[src/rtl/pq_pkg.sv]
// Shared types and defaults for the register-array priority queue.
// Operation decode folds full/empty so the datapath never has to re-check them.
package pq_pkg;

  localparam int DEF_QUEUE_SIZE = 8;
  localparam int DEF_DATA_WIDTH = 16;

  typedef enum logic [1:0] {
    OP_NONE,
    OP_ENQ,
    OP_DEQ,
    OP_REPL
  } op_t;

  // A replace on an empty queue has nothing to remove, so it degenerates to an enqueue.
  function automatic op_t decode_op(input logic wrt, input logic read,
                                    input logic full, input logic empty);
    op_t op;
    op = OP_NONE;
    if (wrt && read)
      op = empty ? OP_ENQ : OP_REPL;
    else if (wrt)
      op = full ? OP_NONE : OP_ENQ;
    else if (read)
      op = empty ? OP_NONE : OP_DEQ;
    return op;
  endfunction

endpackage

[src/rtl/register_array_cell.sv]
// One slot of the sorted array: data + valid, with its insert-compare against
// both the current array (gt) and the head-removed array (gt_sh).
module register_array_cell
  import pq_pkg::*;
#(
  parameter int DATA_WIDTH = DEF_DATA_WIDTH
) (
  input  logic                  CLK,
  input  logic                  RSTn,
  input  op_t                   op,
  input  logic [DATA_WIDTH-1:0] i_data,
  input  logic [DATA_WIDTH-1:0] prev_data,
  input  logic                  prev_valid,
  input  logic                  prev_gt,
  input  logic                  prev_gt_sh,
  input  logic [DATA_WIDTH-1:0] next_data,
  input  logic                  next_valid,
  output logic                  gt,
  output logic                  gt_sh,
  output logic [DATA_WIDTH-1:0] data,
  output logic                  valid
);

  logic [DATA_WIDTH-1:0] data_nxt;
  logic                  valid_nxt;

  // Strict compare places a new entry behind existing equal entries.
  assign gt    = !valid || (i_data > data);
  assign gt_sh = !next_valid || (i_data > next_data);

  always_comb begin
    data_nxt  = data;
    valid_nxt = valid;
    unique case (op)
      OP_ENQ: begin
        if (prev_gt) begin
          data_nxt  = prev_data;
          valid_nxt = prev_valid;
        end else if (gt) begin
          data_nxt  = i_data;
          valid_nxt = 1'b1;
        end
      end
      OP_DEQ: begin
        data_nxt  = next_data;
        valid_nxt = next_valid;
      end
      OP_REPL: begin
        // In the shifted view this slot's predecessor is its own current content.
        if (prev_gt_sh) begin
          data_nxt  = data;
          valid_nxt = valid;
        end else if (gt_sh) begin
          data_nxt  = i_data;
          valid_nxt = 1'b1;
        end else begin
          data_nxt  = next_data;
          valid_nxt = next_valid;
        end
      end
      default: ;
    endcase
  end

  always_ff @(posedge CLK or posedge RSTn) begin
    if (RSTn) begin
      data  <= '0;
      valid <= 1'b0;
    end else begin
      data  <= data_nxt;
      valid <= valid_nxt;
    end
  end

endmodule

[src/rtl/register_array.sv]
// Max-priority queue held sorted (descending) in a linear register array.
// Enqueue, dequeue and replace each complete in one clock; head is always on o_data.
module register_array
  import pq_pkg::*;
#(
  parameter int QUEUE_SIZE = DEF_QUEUE_SIZE,
  parameter int DATA_WIDTH = DEF_DATA_WIDTH
) (
  input  logic                  CLK,
  input  logic                  RSTn,
  input  logic                  i_wrt,
  input  logic                  i_read,
  input  logic [DATA_WIDTH-1:0] i_data,
  output logic                  o_full,
  output logic                  o_empty,
  output logic [DATA_WIDTH-1:0] o_data
);

  localparam int CW = $clog2(QUEUE_SIZE + 1);

  logic [DATA_WIDTH-1:0] data  [QUEUE_SIZE];
  logic [QUEUE_SIZE-1:0] valid;
  logic [QUEUE_SIZE-1:0] gt;
  logic [QUEUE_SIZE-1:0] gt_sh;
  logic [CW-1:0]         count;
  logic                  ins_fits;
  op_t                   op;

  assign o_full  = (count == CW'(QUEUE_SIZE));
  assign o_empty = (count == '0);
  assign o_data  = data[0];
  assign op      = decode_op(i_wrt, i_read, o_full, o_empty);

  for (genvar i = 0; i < QUEUE_SIZE; i++) begin : g_cell
    logic [DATA_WIDTH-1:0] prev_data, next_data;
    logic                  prev_valid, prev_gt, prev_gt_sh, next_valid;

    if (i == 0) begin : g_head
      assign prev_data  = '0;
      assign prev_valid = 1'b0;
      assign prev_gt    = 1'b0;
      assign prev_gt_sh = 1'b0;
    end else begin : g_body
      assign prev_data  = data[i-1];
      assign prev_valid = valid[i-1];
      assign prev_gt    = gt[i-1];
      assign prev_gt_sh = gt_sh[i-1];
    end

    if (i == QUEUE_SIZE - 1) begin : g_tail
      assign next_data  = '0;
      assign next_valid = 1'b0;
    end else begin : g_mid
      assign next_data  = data[i+1];
      assign next_valid = valid[i+1];
    end

    register_array_cell #(.DATA_WIDTH(DATA_WIDTH)) u_cell (
      .CLK        (CLK),
      .RSTn       (RSTn),
      .op         (op),
      .i_data     (i_data),
      .prev_data  (prev_data),
      .prev_valid (prev_valid),
      .prev_gt    (prev_gt),
      .prev_gt_sh (prev_gt_sh),
      .next_data  (next_data),
      .next_valid (next_valid),
      .gt         (gt[i]),
      .gt_sh      (gt_sh[i]),
      .data       (data[i]),
      .valid      (valid[i])
    );
  end

  // New value lands somewhere in the array iff the tail slot would accept it.
  assign ins_fits = (op == OP_REPL) ? gt_sh[QUEUE_SIZE-1] : gt[QUEUE_SIZE-1];

  always_ff @(posedge CLK or posedge RSTn) begin
    if (RSTn) begin
      count <= '0;
    end else begin
      unique case (op)
        OP_ENQ:  if (ins_fits) count <= count + CW'(1);
        OP_DEQ:  count <= count - CW'(1);
        default: ;
      endcase
    end
  end

endmodule

[config.mk]
export PLATFORM = asap7
export DESIGN_NAME = register_array
export DESIGN_NICKNAME = d
export VERILOG_FILES = /design/src/rtl/pq_pkg.sv /design/src/rtl/register_array_cell.sv /design/src/rtl/register_array.sv
export SDC_FILE = /design/constraint.sdc
export NUM_CORES = 1
export LEC_CHECK = 0
export BUFFER_PORTS_ARGS = -buffer_cell BUFx4_ASAP7_75t_R
export CAP_MARGIN = 0
export CORE_UTILIZATION = 60
export CORNER = TC
export DETAILED_ROUTE_END_ITERATION = 12
export PLACE_DENSITY = 0.79
export SLEW_MARGIN = 20
export SYNTH_ARGS = -nofsm -noshare
export SYNTH_HDL_FRONTEND = slang
export SYNTH_SLANG_ARGS = --single-unit
[constraint.sdc]
# times in ps, capacitances in fF
create_clock -name CLK -period 1085 [get_ports CLK]
set_clock_uncertainty 15 [all_clocks]
set_input_delay 217 -clock CLK [delete_from_list [all_inputs] [get_ports CLK]]
set_output_delay 217 -clock CLK [all_outputs]
set_load 2 [all_outputs]
# --- Word-level counts from Yosys, hierarchy flattened ---
# Index checks and enable logic that the tools add are counted.
op_classes:
  n_eq_ne: 7
  n_lt_le_gt_ge: 8
  n_reduce_logical: 23
  muxes: 57
  addsub: 2
ops:
  columns: ["operator", "count"]
  rows:
  - ["case mux 16 bit (3 select lines)", 8]
  - ["2-to-1 mux 16 bit", 16]
  - ["> comparator 16 bit", 8]
  - ["case mux 1 bit (3 select lines)", 8]
  - ["2-to-1 mux 1 bit", 18]
  - ["2-to-1 mux 2 bit", 5]
  - ["zero test 1 bit", 8]
  - ["logical OR 1 bit", 8]
  - ["case mux 4 bit (2 select lines)", 1]
  - ["AND reduction 2 bit", 3]
  - ["adder 4 x 1 -> 4 bit (second input constant)", 1]
  - ["== test 2 bit (second input constant)", 2]
  - ["== test 4 bit (second input constant)", 1]
  - ["zero test 4 bit", 1]
  - ["2-to-1 mux 4 bit", 1]
  - ["inequality test 2 bit (second input constant)", 2]
  - ["subtractor 4 x 1 -> 4 bit (second input constant)", 1]
  - ["nonzero test 3 bit", 1]
  - ["== test 2 x 1 -> 1 bit (second input constant)", 1]
  - ["inequality test 2 x 1 -> 1 bit (second input constant)", 1]
  - ["nonzero test 2 bit", 1]
  - ["logical AND 1 bit", 1]
totals:
  out_inout_bits: 18
  input_bits: 20
  reg_bits: 140

# --- Depth between registers and ports, before layout ---
# Gate-level depths: netlist of the first run.
logic_depth:
  depth_word: 9
  mapped_depth: 12

# --- Hierarchy ---
# From an unflattened synthesis of the first run, not the netlist that was laid out.
unflattened:
  cells_unflattened: 2313
  hier_area_um2: 281.438
by_module_without_submodules:
  columns: ["mod", "cells_per_inst", "seq_area_each_um2", "instances", "area_per_inst_um2"]
  rows:
  - ["register_array_cell at g_cell[0].u_cell ...", 283, 6.444, 7, 34.453]
  - ["register_array_cell at g_cell[7].u_cell", 292, 6.444, 1, 35.123]
  - ["register_array", 40, 1.516, 1, 5.147]

# --- Worst setup path after synthesis of the first run ---
# No wires, ideal clock.
synth_timing:
  path_kind: "input port to flip-flop"
  from: "input i_data[2]"
  to: "register g_cell[7].u_cell.data[8]"
  setup_time_ps: 27.7
  slack_ps: 501.9
  stages: 11
  arrival_ps: 540.3
  path_cell_list: "BUFx3 > BUFx3 > AND2x2 > MAJx2 > OA21x2 > OA21x2 > OAI21x1 > BUFx6f > AOI211x1 > AO221x1 > AOI22x1"
synth_via:
  elab_chain_len: 5
synth_lines:
  columns: ["item", "line_no", "text"]
  rows:
  - ["start, declared", "register_array.sv:13", "input logic [DATA_WIDTH-1:0] i_data,"]
  - ["> comparator 16 bit", "register_array_cell.sv:28, register_array_cell.sv:29", null]
  - ["logical OR 1 bit", "register_array_cell.sv:28, register_array_cell.sv:29", null]
  - ["2-to-1 mux 16 bit", null, null]
  - ["2-to-1 mux 16 bit", "register_array_cell.sv:36", "if (prev_gt) begin"]
  - ["case mux 16 bit (3 select lines)", "register_array_cell.sv:34", "unique case (op)"]
  - ["end signal, assigned", "register_array_cell.sv:70", "data <= data_nxt;"]
  - ["end, declared", "register_array_cell.sv:20", "output logic [DATA_WIDTH-1:0] data,"]
# Parallel ways exist; a longest one is shown, timed or not.
# A chain may end at the register's enable or synchronous reset.

# --- Worst setup path after layout of the first run ---
layout_timing:
  from: "input i_data[10]"
  to: "register g_cell[7].u_cell.data[15]"
# The elaborated chain is that of the path after synthesis.

==> results of run 1 <==
[layout by cell type (no fill, tap or decap), types with 6 or more instances in the layout]
master	instances
OA221x2	15
AND2x2	41
AO32x1	132
AOI21x1	41
AND4x1	12
TIEHIx1	140
INVx1	142
OAI21x1	10
DFFASRHQNx1	140
AO21x1	122
OA22x2	27
AO211x2	6
XNOR2x1	12
OA211x2	38
AND3x1	29
BUFx10	21
BUFx6f	6
AND5x1	7
OAI22x1	27
AOI211x1	21
NOR2x1	110
OR2x2	25
AOI22x1	53
OA21x2	24
NAND2x1	98
AO22x1	9
OR3x1	29
OA222x2	15
BUFx4	38
OA31x2	16
OR4x1	19
XNOR2x2	44
MAJx2	20
AO221x1	102
BUFx3	11
OR5x1	14
XOR2x2	38
[worst paths after layout]
kind | from | endpoint | slack (ps)
worst max-delay path | i_data[10] | g_cell[7].u_cell.data[15] | 349
worst min-delay path | g_cell[7].u_cell.data[8] | g_cell[7].u_cell.data[8] | 47
worst max register to register | count[0] | g_cell[7].u_cell.data[15] | 433
worst min register to register | g_cell[7].u_cell.data[8] | g_cell[7].u_cell.data[8] | 47
max in group asynchronous | RSTn | g_cell[2].u_cell.valid | 694
min in group asynchronous | RSTn | g_cell[1].u_cell.data[5] | 139
[power groups by stage]
stage | logic, mW | registers, mW | clock network, mW
after global placement | 0.817 | 0.452 | 0
after detailed placement | 0.833 | 0.454 | 0
final | 0.857 | 0.454 | 0.162
after CTS | 0.837 | 0.450 | 0.162
after global routing | 0.885 | 0.461 | 0.167
after floorplan | 0.851 | 0.361 | 0
[per-layer routing]
layer	GRT usage, %	share of wire, %
M5	2.46	2.2
M3	32.7	52
M2	33.9	29
M6	0	0.018
M7	0	0
M4	3.97	17
[registers in the layout, summed over array words and instances, names as in the netlist]
register,flops
count,4
g_cell.u_cell.valid,8
g_cell.u_cell.data,128
[final cells by class]
| class | count | area (um^2) |
|---|---|---|
| flip-flops and latches | 140 | 53.1 |
| tie cells | 140 | 6.12 |
| inverters | 144 | 6.36 |
| fillers | 1815 | 137 |
| multi-input cells | 1173 | 140 |
| clock inverters | 6 | 0.525 |
| clock buffers | 26 | 4.99 |
| well taps | 140 | 4.08 |
| repair buffers | 57 | 6.69 |
[cells by family after synthesis]
family,Yosys count,synth area share [%]
AOI/OAI and AO/OA,665,39.6
and+or+nand+nor,391,16.4
buffers and inverters,361,11.2
DFF,140,24.4
xor gates and xnor gates,96,7.16
adders and majority gates,21,1.30
other,1,0.0201
==> flow_summary_export.csv, run 1 <==
group,metric,value,unit
outcome,status,"finished clean",
clocking,clock-root-buffer,"BUFx4",
sta,slew_violations,0,
routing,wl_per_cell,3.07,um
power_and_ir_drop,ir_drop,0.00188,V
setup_path,required,1133,ps
floorplanning,die_y,21.1,um
global_routing,grt_usage,15.1,%
finish,layout-drive-gt1-share,24.1,%
routing,viasPerCell,9.90,
sta,final.period_utilization,67.8,%
yosys,yosysSeqAreaShare,24.4,%
yosys,synth.area.top_cells,"DFFASRHQNx1, AO32x1, AO221x1",
placement,routabilityCongestion,0.611,
finish,fin_area,222,um^2
setup_path,crit_buf_inv,2,
yosys,ys.warnings.count,1,
yosys,yosys.area.top_type,"DFFASRHQNx1",
power_and_ir_drop,intPower,0.803,mW
sta,relSlewSlack,18.3,%
floorplanning,fp.dieW,21.1,um
placement,dpl-instance-area,215,um^2
floorplanning,core_area,359,um^2
routing,wl,5.60,mm
sta,timing.hold.ws,47.3,ps
clocking,clk_pin_slew,16,ps
setup_path,path_common_cell,"OA21x2",
clocking,htreeDepth,4,
placement,dp_hpwl,3.53,mm
clocking,cts_resized,0,
clocking,insertion_delay,89,ps
yosys,synthCells,1675,
yosys,synthTopCellsByCount,"BUFx2, INVx1, DFFASRHQNx1",
setup_path,arrival,784,ps
floorplanning,num_rows,70,
worst_hold_path,hold_class,"flop to flop",
clocking,cts_tree,"built",
finish,area_delta_synth_final,2.02,%
power_and_ir_drop,p_seq_share,30.8,%
yosys,ys_async_sr_fraction,100,%
routing,wl_m2,1.62,mm
global_routing,grt_max_degree,101,
power_and_ir_drop,p_clk_share,11.0,%
yosys,yosysMostFrequentCell,"BUFx2",
placement,port_buffers,37,
sta,setup-violations-final,0,
global_routing,grt-ovfl-total,0,
sta,setup_slack,349,ps
yosys,netlist.area_leader.share,24.4,%
sta,worstMarginPinSlew,261,ps
routing,wl_m4,946,um
placement,dp_cells,1789,
setup_path,critical_path_depth,10,
clocking,holdBufCountCts,0,
yosys,ys.flop_type,"DFFASRHQNx1",
setup_path,start_kind,"primary input",
setup_path,max_stage_delay,105,ps
floorplanning,ios,38,
placement,dp_worst_setup_slack,284,ps
routing,drtPass1Iterations,5,
routing,wl_m3,2.91,mm
yosys,netlist_area,218,um^2
sta,rsz0062_at_grt,"false",
setup_path,crit_chain,"BUFx4 -> OA211x2 -> AO21x1 -> OA21x2 -> OR4x1 -> OAI21x1 -> AOI21x1 -> BUFx3 -> NAND2x1 -> OA21x2",
finish,stdcell_count,1826,
setup_path,worstPathMaxFanout,26,
setup_path,crit_slowest_cell,"OAI21x1",
global_routing,grt_pass1_wl,8.47,mm
finish,final_util,61.9,%
floorplanning,initial_core_util,60.6,%
sta,max_freq,1.36,GHz
global_routing,grt_pass1_vias,15600,
worst_hold_path,hold_depth,1,
yosys,ys_types,46,
power_and_ir_drop,p_leak,140,nW
routing,drc,0,
floorplanning,die-area,443,um^2
setup_path,critPathTopFamily,"compound AO/OA/AOI/OAI gates",
clocking,cts_setup_buffers,0,
finish,diodes,0,
clocking,cts.sinks,140,
job,max_cap_viol_count,0,
setup_path,crit_type,"primary input to flop",
setup_path,crit_path_end_kind,"flop",
sta,final_hold_viol_count,0,
power_and_ir_drop,combPwrFrac,58.2,%
routing,vias,18100,
yosys,ys_ff_latch,140,
power_and_ir_drop,power,1.47,mW
routing,drt_iter0_markers,767,
yosys,syn-mean-instance-area,0.130,um^2
power_and_ir_drop,switching_share,45.6,%
routing,ant_nets,0,
clocking,cts_max_path_buffers,2,
clocking,cts_made_buffers,17,
sta,fin_crit,736,ps
sta,finalSetupTns,0,ps
power_and_ir_drop,p_switching,0.672,mW
finish,nets,1694,
power_and_ir_drop,power_density,6630,nW/um^2
setup_path,reg2reg_depth,9,
Note: power is estimated with default switching activity, not from simulation.
==> inputs of run 2 (changes only) <==
==> constraint.sdc (replaced) <==
# times in ps, capacitances in fF
create_clock -name CLK -period 680 [get_ports CLK]
set_clock_uncertainty 15 [all_clocks]
set_input_delay 136 -clock CLK [delete_from_list [all_inputs] [get_ports CLK]]
set_output_delay 136 -clock CLK [all_outputs]
set_load 2 [all_outputs]
==> flow_summary_export.csv, run 2 (synthesis results as in run 1) <==
group,metric,value,unit
floorplanning,core_area,359,um^2
routing,drc,0,
routing,viasPerCell,9.51,
setup_path,crit_type,"flop to flop",
worst_hold_path,hold_class,"flop to flop",
worst_hold_path,holdCritStartpoint,"g_cell[7].u_cell.data[8]",
clocking,holdBufCountCts,0,
routing,wl_m3,2.75,mm
power_and_ir_drop,power_density,10400,nW/um^2
routing,ant_nets,0,
finish,layout_common_cells,"INVx1, DFFASRHQNx1, TIEHIx1",
finish,regArea,53.1,um^2
sta,rsz0062_at_grt,"false",
worst_hold_path,hold_end,"g_cell[7].u_cell.data[8]",
clocking,cts_tree,"built",
floorplanning,num_rows,70,
setup_path,crit_path_end_kind,"flop",
global_routing,grt-ovfl-total,0,
sta,finalSetupTns,0,ps
global_routing,grt_pass1_wl,7.91,mm
placement,port_buffers,37,
sta,fin_crit,548,ps
clocking,htreeDepth,4,
finish,fillers,1864,
finish,stdcell_count,1842,
sta,setup-violations-final,0,
floorplanning,die-area,443,um^2
sta,final.period_utilization,80.6,%
finish,area_delta_synth_final,2.72,%
power_and_ir_drop,power,2.32,mW
clocking,clock-root-buffer,"BUFx4",
finish,fin_area,224,um^2
setup_path,required,735,ps
placement,dp_cells,1808,
clocking,cts_made_buffers,17,
setup_path,start_kind,"flop",
placement,routabilityCongestion,0.609,
global_routing,grt_pass1_vias,15300,
global_routing,grt_max_degree,101,
power_and_ir_drop,p_leak,142,nW
clocking,cts_resized,0,
finish,reg_top3,"g_cell.u_cell.data (128), g_cell.u_cell.valid (8), count (4)",
floorplanning,fp.dieW,21.1,um
finish,regMostFlops,"g_cell.u_cell.data",
finish,layout-drive-gt1-share,24.9,%
clocking,cts_setup_buffers,0,
finish,diodes,0,
finish,largest_reg_flops,128,
setup_path,worstReg2RegStart,"count[0]",
sta,timing.hold.ws,45.2,ps
clocking,clk_pin_slew,18,ps
routing,drtPass1Iterations,5,
routing,vias,17500,
sta,max_freq,1.83,GHz
placement,dp_hpwl,3.49,mm
sta,final_hold_viol_count,0,
sta,worstMarginPinSlew,231,ps
setup_path,reg2reg_depth,9,
finish,final_common_cell,"INVx1",
floorplanning,ios,38,
routing,wl_per_cell,2.79,um
global_routing,grt_usage,13.9,%
setup_path,arrival,603,ps
placement,dpl-instance-area,217,um^2
routing,drt_iter0_markers,635,
floorplanning,initial_core_util,60.6,%
sta,relSlewSlack,27.9,%
setup_path,rrSetupSlack,132,ps
clocking,cts.sinks,140,
sta,slew_violations,0,
setup_path,r2r_end,"g_cell[7].u_cell.data[0]",
floorplanning,die_y,21.1,um
power_and_ir_drop,ir_drop,0.00362,V
outcome,status,"finished clean",
worst_hold_path,hold_depth,1,
setup_path,worstPathMaxFanout,28,
routing,wl,5.13,mm
routing,wl_m4,713,um
finish,multi_input_area,140,um^2
clocking,cts_max_path_buffers,2,
finish,nets,1710,
clocking,insertion_delay,90,ps
job,max_cap_viol_count,0,
routing,wl_m2,1.55,mm
[run 2: cell count changes in the layout (fill, tap and decap cells not counted), moves of 2 or more]
cell / change
BUFx3: +14
INVx4: -4
BUFx16f: -2
BUFx6f: +2
INVx3: +2
INVx5: +2
[run 2: through the flow]
stage	utilization [%]	setup WS, ps
2_1_floorplan	-	151
3_3_place_gp	60.5	105
3_5_place_dp	60.5	98.6
4_1_cts	62.0	143
5_1_grt	62.3	120
6_report	62.3	132
[run 2: layout make-up]
type                       count  share of cell area [%]
timing repair buffer          73                    3.67
clock inverter                 6                   0.235
sequential                   140                    23.7
tap                          140                    1.82
clock buffer                  26                    2.23
multi-input combinational   1173                    62.7
inverter                     144                    2.84
tie                          140                    2.74
[run 2: worst max path at each step]
stage	from	end	slack, ps	cells after the start
3_3_place_gp	i_data[6]	g_cell[2].u_cell.data[4]	105	10
6_report	count[0]	g_cell[7].u_cell.data[0]	132	9
2_1_floorplan	RSTn	count[0]	151	1
4_1_cts	count[0]	g_cell[7].u_cell.data[0]	143	9
3_5_place_dp	i_data[15]	g_cell[7].u_cell.data[0]	99	10
5_1_grt	count[0]	g_cell[7].u_cell.data[0]	120	9
[run 2: power by group]
group,switching (mW),internal (mW)
combinational,0.679,0.681
clock,0.105,0.154
sequential,0.261,0.439
total,1.05,1.27
[run 2: routing by layer]
| layer | vias up | share of wire (%) | GRT usage, % |
|---|---|---|---|
| M7 | - | 0 | 0 |
| M6 | 0 | 0.097 | 0 |
| M2 | 9572 | 30 | 30.6 |
| M5 | 2 | 2.2 | 2.78 |
| M3 | 1667 | 54 | 31.2 |
| M4 | 116 | 14 | 2.53 |
| M1 | 6160 | - | - |
[run 2: critical path, cell delays in order, from the launching register on]
cell and delay, ps:
DFFASRHQNx1 74, AND3x1 32, NAND2x1 68, AND2x2 43
OA22x2 54, AO21x1 79, AOI21x1 51, BUFx10 46
NAND2x1 19, OA31x2 32
==> inputs of run 3 (changes only) <==
--- a/config.mk
+++ b/config.mk
@@ -5,6 +5,7 @@
 export SDC_FILE = /design/constraint.sdc
 export NUM_CORES = 1
 export LEC_CHECK = 0
+export ABC_AREA = 1
 export BUFFER_PORTS_ARGS = -buffer_cell BUFx4_ASAP7_75t_R
 export CAP_MARGIN = 0
 export CORE_UTILIZATION = 60
==> constraint.sdc (replaced) <==
# times in ps, capacitances in fF
create_clock -name CLK -period 545 [get_ports CLK]
set_clock_uncertainty 15 [all_clocks]
set_input_delay 109 -clock CLK [delete_from_list [all_inputs] [get_ports CLK]]
set_output_delay 109 -clock CLK [all_outputs]
set_load 2 [all_outputs]
==> flow_summary_export.csv, run 3 <==
group,metric,value,unit
routing,drtPass1Iterations,3,
sta,setup-violations-final,0,
finish,stdcell_count,2599,
sta,finalSetupTns,0,ps
sta,rsz0062_at_grt,"false",
setup_path,required,604,ps
setup_path,arrival,497,ps
clocking,cts_tree,"built",
clocking,cts_setup_buffers,0,
routing,ant_nets,0,
power_and_ir_drop,p_clk_share,8.9,%
finish,largest_reg_flops,128,
routing,wl_per_cell,2.05,um
global_routing,gr-usage-m2,28.4,%
sta,max_freq,2.28,GHz
global_routing,grt_pass1_wl,8.73,mm
floorplanning,ios,38,
sta,final_hold_viol_count,0,
yosys,netlist_area,271,um^2
yosys,ys_types,38,
power_and_ir_drop,power_density,13300,nW/um^2
worst_hold_path,hold_class,"flop to flop",
routing,wl,5.33,mm
power_and_ir_drop,p_switching,1.97,mW
yosys,syn-mean-instance-area,0.115,um^2
global_routing,grt-ovfl-total,0,
placement,dp_hpwl,3.94,mm
floorplanning,core_area,447,um^2
finish,final_common_cell,"NAND2x1",
global_routing,top_usage_layer,"M2",
floorplanning,die-area,541,um^2
power_and_ir_drop,combPwrFrac,70.1,%
placement,port_buffers,37,
finish,reg_top3,"g_cell.u_cell.data (128), g_cell.u_cell.valid (8), count (4)",
global_routing,grtUsagem3,27.0,%
yosys,ys_ff_latch,140,
clocking,clk_pin_slew,16,ps
sta,relSlewSlack,35.5,%
clocking,cts_made_buffers,17,
sta,fin_crit,438,ps
setup_path,start_kind,"flop",
finish,fillers,2332,
yosys,ys.warnings.count,1,
global_routing,m4_usage,1.93,%
setup_path,reg2reg_depth,7,
clocking,clock-root-buffer,"BUFx4",
finish,regMostFlops,"g_cell.u_cell.data",
routing,viasPerCell,7.40,
routing,drt_iter0_markers,327,
global_routing,grt_pass1_vias,17700,
clocking,insertion_delay,90,ps
yosys,synthCells,2357,
yosys,yosysMostFrequentCell,"NAND2x1",
floorplanning,initial_core_util,60.6,%
setup_path,crit_type,"flop to flop",
floorplanning,fp.dieW,23.3,um
finish,area_delta_synth_final,3.13,%
finish,regArea,53.1,um^2
clocking,holdBufCountCts,0,
outcome,status,"finished clean",
power_and_ir_drop,intPower,1.73,mW
clocking,cts_max_path_buffers,2,
worst_hold_path,hold_depth,1,
clocking,cts_resized,0,
finish,multi_input_area,189,um^2
global_routing,grt_usage,12.3,%
finish,layout-drive-gt1-share,18.5,%
routing,vias,19200,
finish,diodes,0,
yosys,synthTopCellsByCount,"NAND2x1, AOI21x1, OAI21x1",
floorplanning,num_rows,78,
clocking,htreeDepth,4,
power_and_ir_drop,p_leak,187,nW
power_and_ir_drop,ir_drop,0.00923,V
yosys,yosysSeqAreaShare,19.6,%
floorplanning,die_y,23.3,um
sta,worstMarginPinSlew,206,ps
yosys,yosys.area.top_type,"DFFASRHQNx1",
placement,routabilityCongestion,0.604,
power_and_ir_drop,switching_share,53.3,%
placement,dp_cells,2567,
yosys,ys.flop_type,"DFFASRHQNx1",
yosys,synth.area.top_cells,"DFFASRHQNx1, AOI21x1, NAND2x1",
clocking,cts.sinks,140,
yosys,netlist.area_leader.share,19.6,%
setup_path,crit_path_end_kind,"flop",
yosys,ys_async_sr_fraction,100,%
finish,nets,2451,
routing,drc,0,
finish,layout_common_cells,"NAND2x1, AOI21x1, OAI21x1",
setup_path,worstPathMaxFanout,28,
sta,final.period_utilization,80.4,%
sta,slew_violations,0,
power_and_ir_drop,p_seq_share,21.0,%
job,max_cap_viol_count,0,
global_routing,grt_max_degree,141,
==> run 3: cell count changes in the layout (fill, tap and decap cells not counted), sizes merged, moves of 107 or more <==
cell and change:
NAND2 +320, AOI21 +311, OAI21 +290, NOR2 +146, AO32 -125, AND2 +107
==> run 3: cell families (layout without fill, tap and decap cells) <==
| kind of cell | after synthesis | in the layout | share of synthesized area (%) |
|---|---|---|---|
| flops | 140 | 140 | 19.6 |
| buf+inv | 430 | 377 | 10.6 |
| fa+ha+maj | 3 | 3 | 0.172 |
| simple gates | 846 | 846 | 28.0 |
| other cells | 1 | 140 | 0.0161 |
| xor+xnor | 142 | 142 | 8.44 |
| compound gates | 795 | 795 | 33.2 |
==> run 3: routing by layer <==
layer	routed length (um)	share of wire (%)
M7	0	0
M6	0	0
M5	71	1.3
M4	530	10
M3	2860	54
M2	1870	35
==> run 3: critical path, cell delays in order, from the launching register on <==
cell and delay [ps]:
DFFASRHQNx1 73, AND3x1 35, AND2x2 25, NOR2x1 32, AND2x2 68, INVx1 69
OAI21x1 53, XOR2x2 46
==> run 3: stage by stage <==
| stage | cell area [um^2] | hold WS (ps) | setup WS [ps] | utilization [%] | power [mW] |
|---|---|---|---|---|---|
| detailed placement | 274 | 48.6 | 44.6 | 61.3 | 3.38 |
| CTS | 279 | 46.3 | 108 | 62.5 | 3.71 |
| floorplan | 277 | 45.7 | 42.6 | - | 3.17 |
| global route | 279 | 45.8 | 92.0 | 62.5 | 3.86 |
| global placement | 274 | 48.0 | 50.3 | 61.3 | 3.33 |
| finish | 279 | 48.4 | 107 | 62.5 | 3.71 |
==> run 3: final cells by class <==
cell class              count  share of cell area, %
clock inverters             6                  0.172
clock buffers              26                   1.84
well taps                 156                   1.63
flip-flops and latches    140                   19.0
inverters                 247                   3.95
multi-input cells        1786                   67.7
repair buffers             98                   3.55
tie cells                 140                   2.19
==> run 3: path summary, 6_finish.rpt <==
| kind | slack [ps] | end | from |
|---|---|---|---|
| worst min-delay path | 48 | g_cell[0].u_cell.valid | g_cell[0].u_cell.valid |
| worst max-delay path | 107 | count[0] | count[1] |
| worst max register to register | 107 | count[0] | count[1] |
| max in group asynchronous | 397 | g_cell[2].u_cell.data[12] | RSTn |
| min in group asynchronous | 49 | g_cell[7].u_cell.data[7] | RSTn |
| worst min register to register | 48 | g_cell[0].u_cell.valid | g_cell[0].u_cell.valid |
==> run 3: power by group through the flow <==
stage | logic, mW | clock network (mW) | registers, mW
floorplan | 2.44 | 0 | 0.725
global placement | 2.55 | 0 | 0.781
detailed placement | 2.59 | 0 | 0.788
CTS | 2.60 | 0.334 | 0.780
global route | 2.72 | 0.343 | 0.796
finish | 2.60 | 0.330 | 0.780
